===== src/rtl/serial_add_pkg.sv =====
// Shared types and sizing helpers for the bit-serial add/subtract sequencer.
package serial_add_pkg;

  localparam int DEFAULT_WIDTH = 8;

  typedef enum logic [1:0] {
    IDLE = 2'd0,
    RUN  = 2'd1,
    DONE = 2'd2
  } state_e;

  // Bit counter must reach WIDTH-1; never narrower than one bit.
  function automatic int cnt_width(input int w);
    return (w > 2) ? $clog2(w) : 1;
  endfunction

endpackage


===== src/rtl/piso_shreg.sv =====
// Parallel-load, shift-right register presenting its LSB serially; load wins over shift.
// Zero latency on ser_out after the loading edge; no backpressure, shifts whenever shift=1.
module piso_shreg #(
  parameter int W = 8
) (
  input  logic         clk,
  input  logic         rst_n,
  input  logic         load,
  input  logic         shift,
  input  logic [W-1:0] load_dat,
  output logic         ser_out
);

  logic [W-1:0] sh_q, sh_d;

  always_comb begin
    sh_d = sh_q;
    if (load) begin
      sh_d = load_dat;
    end else if (shift) begin
      sh_d = {1'b0, sh_q[W-1:1]};
    end
  end

  always_ff @(posedge clk or negedge rst_n) begin
    if (!rst_n) begin
      sh_q <= '0;
    end else begin
      sh_q <= sh_d;
    end
  end

  assign ser_out = sh_q[0];

endmodule


===== src/rtl/serial_add_sequencer.sv =====
// Drives an external 1-bit full adder LSB-first to add/subtract WIDTH-bit operands; done WIDTH+1 cycles after start.
// No backpressure: start is only honoured in IDLE/DONE and ignored while busy; results hold until the next accepted start.
module serial_add_sequencer
  import serial_add_pkg::*;
#(
  parameter int WIDTH = DEFAULT_WIDTH
) (
  input  logic             clk,
  input  logic             rst_n,
  input  logic             start,
  input  logic             sub,
  input  logic [WIDTH-1:0] a,
  input  logic [WIDTH-1:0] b,
  input  logic             cin,
  output logic             fa_a,
  output logic             fa_b,
  output logic             fa_cin,
  input  logic             fa_s,
  input  logic             fa_cout,
  output logic             busy,
  output logic             done,
  output logic [WIDTH-1:0] sum,
  output logic             cout,
  output logic             ovf
);

  localparam int CW = cnt_width(WIDTH);
  localparam logic [CW-1:0] LAST_BIT = CW'(WIDTH - 1);

  state_e           state_q, state_d;
  logic [CW-1:0]    cnt_q, cnt_d;
  logic             carry_q, carry_d;
  logic [WIDTH-1:0] sum_sh_q, sum_sh_d;
  logic [WIDTH-1:0] sum_q, sum_d;
  logic             cout_q, cout_d;
  logic             ovf_q, ovf_d;

  logic             run;
  logic             accept;
  logic             a_ser;
  logic             b_ser;

  assign run    = (state_q == RUN);
  assign accept = start && ((state_q == IDLE) || (state_q == DONE));

  piso_shreg #(.W(WIDTH)) u_a_sh (
    .clk      (clk),
    .rst_n    (rst_n),
    .load     (accept),
    .shift    (run),
    .load_dat (a),
    .ser_out  (a_ser)
  );

  // Subtract is A + ~B + 1, so B is inverted on the way in.
  piso_shreg #(.W(WIDTH)) u_b_sh (
    .clk      (clk),
    .rst_n    (rst_n),
    .load     (accept),
    .shift    (run),
    .load_dat (sub ? ~b : b),
    .ser_out  (b_ser)
  );

  always_comb begin
    state_d  = state_q;
    cnt_d    = cnt_q;
    carry_d  = carry_q;
    sum_sh_d = sum_sh_q;
    sum_d    = sum_q;
    cout_d   = cout_q;
    ovf_d    = ovf_q;

    case (state_q)
      IDLE: begin
        if (start) state_d = RUN;
      end
      RUN: begin
        sum_sh_d = {fa_s, sum_sh_q[WIDTH-1:1]};
        carry_d  = fa_cout;
        cnt_d    = cnt_q + CW'(1);
        if (cnt_q == LAST_BIT) begin
          // carry_q here is the carry into the MSB; publish everything in one edge.
          state_d = DONE;
          sum_d   = sum_sh_d;
          cout_d  = fa_cout;
          ovf_d   = carry_q ^ fa_cout;
        end
      end
      DONE: begin
        state_d = start ? RUN : IDLE;
      end
      default: begin
        state_d = IDLE;
      end
    endcase

    if (accept) begin
      carry_d = sub ? 1'b1 : cin;
      cnt_d   = '0;
    end
  end

  always_ff @(posedge clk or negedge rst_n) begin
    if (!rst_n) begin
      state_q  <= IDLE;
      cnt_q    <= '0;
      carry_q  <= 1'b0;
      sum_sh_q <= '0;
      sum_q    <= '0;
      cout_q   <= 1'b0;
      ovf_q    <= 1'b0;
    end else begin
      state_q  <= state_d;
      cnt_q    <= cnt_d;
      carry_q  <= carry_d;
      sum_sh_q <= sum_sh_d;
      sum_q    <= sum_d;
      cout_q   <= cout_d;
      ovf_q    <= ovf_d;
    end
  end

  assign fa_a   = run & a_ser;
  assign fa_b   = run & b_ser;
  assign fa_cin = run & carry_q;
  assign busy   = run;
  assign done   = (state_q == DONE);
  assign sum    = sum_q;
  assign cout   = cout_q;
  assign ovf    = ovf_q;

endmodule


===== config.mk =====
export PLATFORM = asap7
export DESIGN_NAME = serial_add_sequencer
export DESIGN_NICKNAME = d
export VERILOG_FILES = /design/src/rtl/serial_add_pkg.sv /design/src/rtl/piso_shreg.sv /design/src/rtl/serial_add_sequencer.sv
export SDC_FILE = /design/constraint.sdc
export NUM_CORES = 1
export LEC_CHECK = 0
export BUFFER_PORTS_ARGS = -buffer_cell BUFx4_ASAP7_75t_R
export CAP_MARGIN = 20
export CELL_PAD_IN_SITES_DETAIL_PLACEMENT = 1
export CELL_PAD_IN_SITES_GLOBAL_PLACEMENT = 1
export CORE_UTILIZATION = 46
export CORNER = TC
export CTS_BUF_LIST = BUFx16f_ASAP7_75t_R
export CTS_CLUSTER_SIZE = 28
export DETAILED_ROUTE_END_ITERATION = 8
export PLACE_DENSITY_LB_ADDON = 0.1
export SYNTH_ARGS = -nofsm -noshare
export SYNTH_HDL_FRONTEND = slang
export SYNTH_SLANG_ARGS = --single-unit
export TNS_END_PERCENT = 30

===== constraint.sdc =====
# times in ps, capacitances in fF
create_clock -name clk -period 245 [get_ports clk]
set_input_delay 24.5 -clock clk [delete_from_list [all_inputs] [get_ports clk]]
set_output_delay 24.5 -clock clk [all_outputs]
set_load 3 [all_outputs]

# [Yosys cells after proc, flatten, opt, wreduce, memory -nomap -nowiden]
# Cells that the tools add are included.
[op_classes] bitwise=5 n_addsub=1 mux=14 reduce_logical=6 eq_ne=5
[op_table] cell="8-bit 2-to-1 mux" count=5
[op_table] cell="8-bit NOT" count=1
[op_table] cell="3-bit 2-to-1 mux" count=2
[op_table] cell="2-bit case mux with 3 select lines" count=1
[op_table] cell="1-bit 2-to-1 mux" count=4
[op_table] cell="2-bit 2-to-1 mux" count=2
[op_table] cell="2-bit AND reduction" count=2
[op_table] cell="3-bit by 1-bit adder with 3-bit output (second input constant)" count=1
[op_table] cell="1-bit AND" count=3
[op_table] cell="3-bit == test (second input constant)" count=1
[op_table] cell="2-bit by 1-bit == test with 1-bit output (second input constant)" count=1
[op_table] cell="2-bit == test (second input constant)" count=1
[op_table] cell="2-bit logical NOT" count=1
[op_table] cell="2-bit by 1-bit != test with 1-bit output (second input constant)" count=1
[op_table] cell="2-bit != test (second input constant)" count=1
[op_table] cell="2-bit nonzero test" count=1
[op_table] cell="1-bit logical AND" count=1
[op_table] cell="1-bit logical OR" count=1
[op_table] cell="1-bit XOR" count=1
[word_totals] elab_cells=40 inputBits=23 output_inout_bits=15 regBits=40

# [Logic depth before layout (Yosys ltp)]
[logic_depth] depth_word=4 mapped_depth=5 ltp_nobuf=4

# [Cells and area by module]
# From an unflattened synthesis, not the netlist that was laid out.
[hier_totals] hier_cells=198 hier_area_um2=30.064
[by_module_without_submodules] module="serial_add_sequencer" area_each_um2=17.788 cells_each=114 seq_area_each_um2=8.719 n_inst=1
[by_module_without_submodules] module="piso_shreg" area_each_um2=6.138 cells_each=42 seq_area_each_um2=3.033 n_inst=2

# [Least setup slack after synthesis]
# OpenSTA, ideal clock, no wires.
[synth_path] path_type="reg-to-reg" startpoint="register state_q[0]" endpoint="register cnt_q[2]" required_ps=225.8 setup_ps=19.2 path_buffers=1 synth_period_minus_slack_ps=208.9 arrival_time_ps=189.7 stages_incl_launch_ff=5 slack_ps=36.1 cell_sequence="DFFASRHQNx1 -> INVx2 -> BUFx2 -> AO31x2 -> OA31x2"
[synth_via] elab_chain_cells=4 word_cells_on_any_way=7 classes_between="eq/ne (2); mux (1); reduce/logical (4)"
[synth_rtl] item="start: declaration" line="serial_add_sequencer.sv:30" rtl="state_e state_q, state_d;"
[synth_rtl] item="start signal: assignment" line="serial_add_sequencer.sv:114" rtl="state_q <= state_d;"
[synth_rtl] item="2-bit == test / 2-bit logical NOT (equally long branches)" line="serial_add_sequencer.sv:44" rtl="assign accept = start && ((state_q == IDLE) || (state_q == DONE));"
[synth_rtl] item="1-bit logical OR" line="serial_add_sequencer.sv:44"
[synth_rtl] item="1-bit logical AND" line="serial_add_sequencer.sv:44"
[synth_rtl] item="3-bit 2-to-1 mux / 2-bit nonzero test (equally long branches)"
[synth_rtl] item="end signal: assignment" line="serial_add_sequencer.sv:115" rtl="cnt_q <= cnt_d;"
[synth_rtl] item="end: declaration" line="serial_add_sequencer.sv:31" rtl="logic [CW-1:0] cnt_q, cnt_d;"
# Parallel ways exist; a longest one is shown, timed or not.
# A chain may end at the register's enable or synchronous reset.

# [Final worst setup path]
[layout_path] startpoint="register state_q[0]" endpoint="output fa_cin"
[layout_via] elab_chain_cells=2
[layout_rtl] item="2-bit by 1-bit == test with 1-bit output" line="serial_add_sequencer.sv:43" rtl="assign run = (state_q == RUN);"
[layout_rtl] item="1-bit AND" line="serial_add_sequencer.sv:126" rtl="assign fa_cin = run & carry_q;"
[layout_rtl] item="end: declaration" line="serial_add_sequencer.sv:17" rtl="output logic fa_cin,"
# No other way between the ends.

==> qor.yml <==
mostFrequentLayoutCells: "39 x DFFASRHQNx1, 39 x TIEHIx1, 37 x BUFx4, 31 x INVx1, 17 x AND3x1"
yosysSeqAreaShare: 0.466
slew_headroom: 0.664
avgSynthCellArea_um2: 0.154
place.gp.congestion: 0.517
hp-class: "in -> async"
via_per_inst: 6.08
drt-wirelength-per-cell_um: 1.65
multiInputGateArea_um2: 13.9
port_buffers: 37
htreeDepth: 2
p_leak_uw: 0.0280
status: "complete, but fails checks"
die_y_um: 10.3
syn2layout_area_growth_pct: 28.2
required_ps: 221
rsz0062_at_grt: "false"
post-synth-top-area-cell: "DFFASRHQNx1"
regArea_um2: 14.8
crit_fanout: 10
vias: 2086
ir_worst_vdd_mv: 7.24
setup_tns_ps: 0
dp_hpwl_um: 412
rows: 30
synth_area_um2: 31.7
endpoint_kind: "output port"
synth_area_leaders: "DFFASRHQNx1 47%, AO31x2 8.8%, AOI21x1 4.8%"
yosys_warnings: 1
top_layer_used: "M5"
cts_root_buffer: "BUFx16f"
arrival_ps: 213
place_area_um2: 38.4
power.density_nw_per_um2: 29600
final_nets: 305
whs_ps: -4.34
setup_viol: 0
initial_utilization: 0.474
cts_tree: "built"
skew_ps: 2.61
grt_pass1_vias: 2135
routed_wl_um: 567
fmax_ghz: 4.21
finalCriticalPeriod_ps: 238
min_period_over_period: 0.970
synth_top_area_share: 0.466
worstMarginPinSlew_ps: 108
clock-sinks: 39
synth_cells: 206
cts.clk_slew.worst_paths_ps: 12
drv_slew: 0
die_w_um: 10.3
dieArea_um2: 106
drc: 0
dr_wl_m3_um: 276
io_pins: 38
grt_first_pass_wirelength_um: 969
hold_viol_final: 2
start_kind: "register"
crit_type: "reg -> out"
final_area_um2: 40.6
core_area_um2: 66.9
grt_max_degree: 40
cts_buffers: 5
maxCapViolations: 0
wl_m4_um: 38
dr.pass1.iters: 4
hold_buffers: 0
violations: "hold timing"
fillCellCount: 479
antenna_cells: 0
drtIter0Drc: 36
ys_types: 29
ys_ff_latch: 39
m2Wirelength_um: 226
grt_overflow: 0
drive_above_1_share: 0.325
ctsLongestPathBuffers: 2
ant_nets: 0
track_usage: 0.0695
insertion_delay_ps: 40
[cells by family (layout without fill, tap and decap cells)]
| logic type | after synthesis | after routing | share of synthesized area |
|---|---|---|---|
| simple gates | 52 | 52 | 0.153 |
| compound gates | 53 | 53 | 0.238 |
| flops | 39 | 39 | 0.466 |
| buf+inv | 52 | 91 | 0.0957 |
| xor+xnor | 9 | 9 | 0.0455 |
| other cells | 1 | 39 | 0.00138 |
[registers in the layout, summed over array words and instances, names as in the netlist]
register,flops
u_a_sh.sh_q,8
sum_sh_q,7
sum,8
state_q,2
u_b_sh.sh_q,8
cout,1
carry_q,1
ovf,1
cnt_q,3
[worst paths after layout]
| path | from | to | slack [ps] | cells past startpoint |
|---|---|---|---|---|
| min in group clk | fa_cout | carry_q | 21 | 2 |
| max in group asynchronous | rst_n | u_a_sh.sh_q[6] | 214 | 1 |
| hold / removal | rst_n | sum[2] | -4 | 1 |
| setup reg to reg | state_q[0] | cout | 18 | 5 |
| setup / recovery | state_q[0] | fa_cin | 7 | 4 |
| hold reg to reg | sum_sh_q[1] | sum_sh_q[1] | 57 | 1 |
[per-stage QoR]
stage                     hold WS (ps)  setup slack (ps)  power [µW]  instances  utilization
final                            -4.34              7.45        1200        343        0.607
after global routing              1.76             0.911        1250        343        0.607
after CTS                         2.79             0.912        1200        342        0.605
after detailed placement          47.0              30.2         969        333        0.573
after global placement            46.7              32.1         963        333        0.573
after floorplan                   3.34              36.1         849        244            -
[per-layer routing]
layer	vias up	GRT usage
M1	810	-
M2	1155	0.156
M3	96	0.136
M4	25	0.0236
M5	0	0.0253
M6	0	0
M7	-	0
[critical path, cell delays in order (launching register included)]
cell and delay (ps):
DFFASRHQNx1 70, INVx2 23, BUFx6f 26, AND3x1 25, BUFx4 27
[power by group]
group / switching (µW) / internal [µW] / leakage (µW)
registers: 60.3 / 327 / 0.00696
clock network: 81.7 / 146 / 0.00281
logic: 292 / 298 / 0.0182
[area by class of cell]
type,instances,area share
multi-input cells,114,0.342
flip-flops and latches,39,0.364
well taps,60,0.0431
clock buffers,5,0.0395
repair buffers,49,0.126
inverters,34,0.0380
clock inverters,3,0.00574
tie cells,39,0.0420
[synthesized netlist by cell type]
| cell | n |
|---|---|
| NOR2x1 | 9 |
| NOR3x1 | 1 |
| AO21x1 | 12 |
| NAND2x1 | 2 |
| AND3x1 | 17 |
| BUFx3 | 3 |
| AND4x1 | 10 |
| OA21x2 | 1 |
| OAI21x1 | 2 |
| XNOR2x2 | 8 |
| AND2x2 | 1 |
| BUFx2 | 13 |
| OA31x2 | 2 |
| AO32x1 | 1 |
| BUFx6f | 2 |
| DFFASRHQNx1 | 39 |
| NAND2x2 | 1 |
| AOI21x1 | 13 |
| AO31x2 | 12 |
| INVx1 | 32 |
| OA211x2 | 3 |
| INVx2 | 1 |
| OR3x1 | 10 |
| TIEHIx1 | 1 |
| AO21x2 | 2 |
| INVx3 | 1 |
| AO221x1 | 5 |
| OR5x1 | 1 |
| XOR2x2 | 1 |
[repair_timing]
item                                    CTS  global route
setup buffers                             1             1
endpoints found under the setup margin    2             3
gates resized for setup                   4             3
No activity file was read; power rests on OpenSTA's default activity.
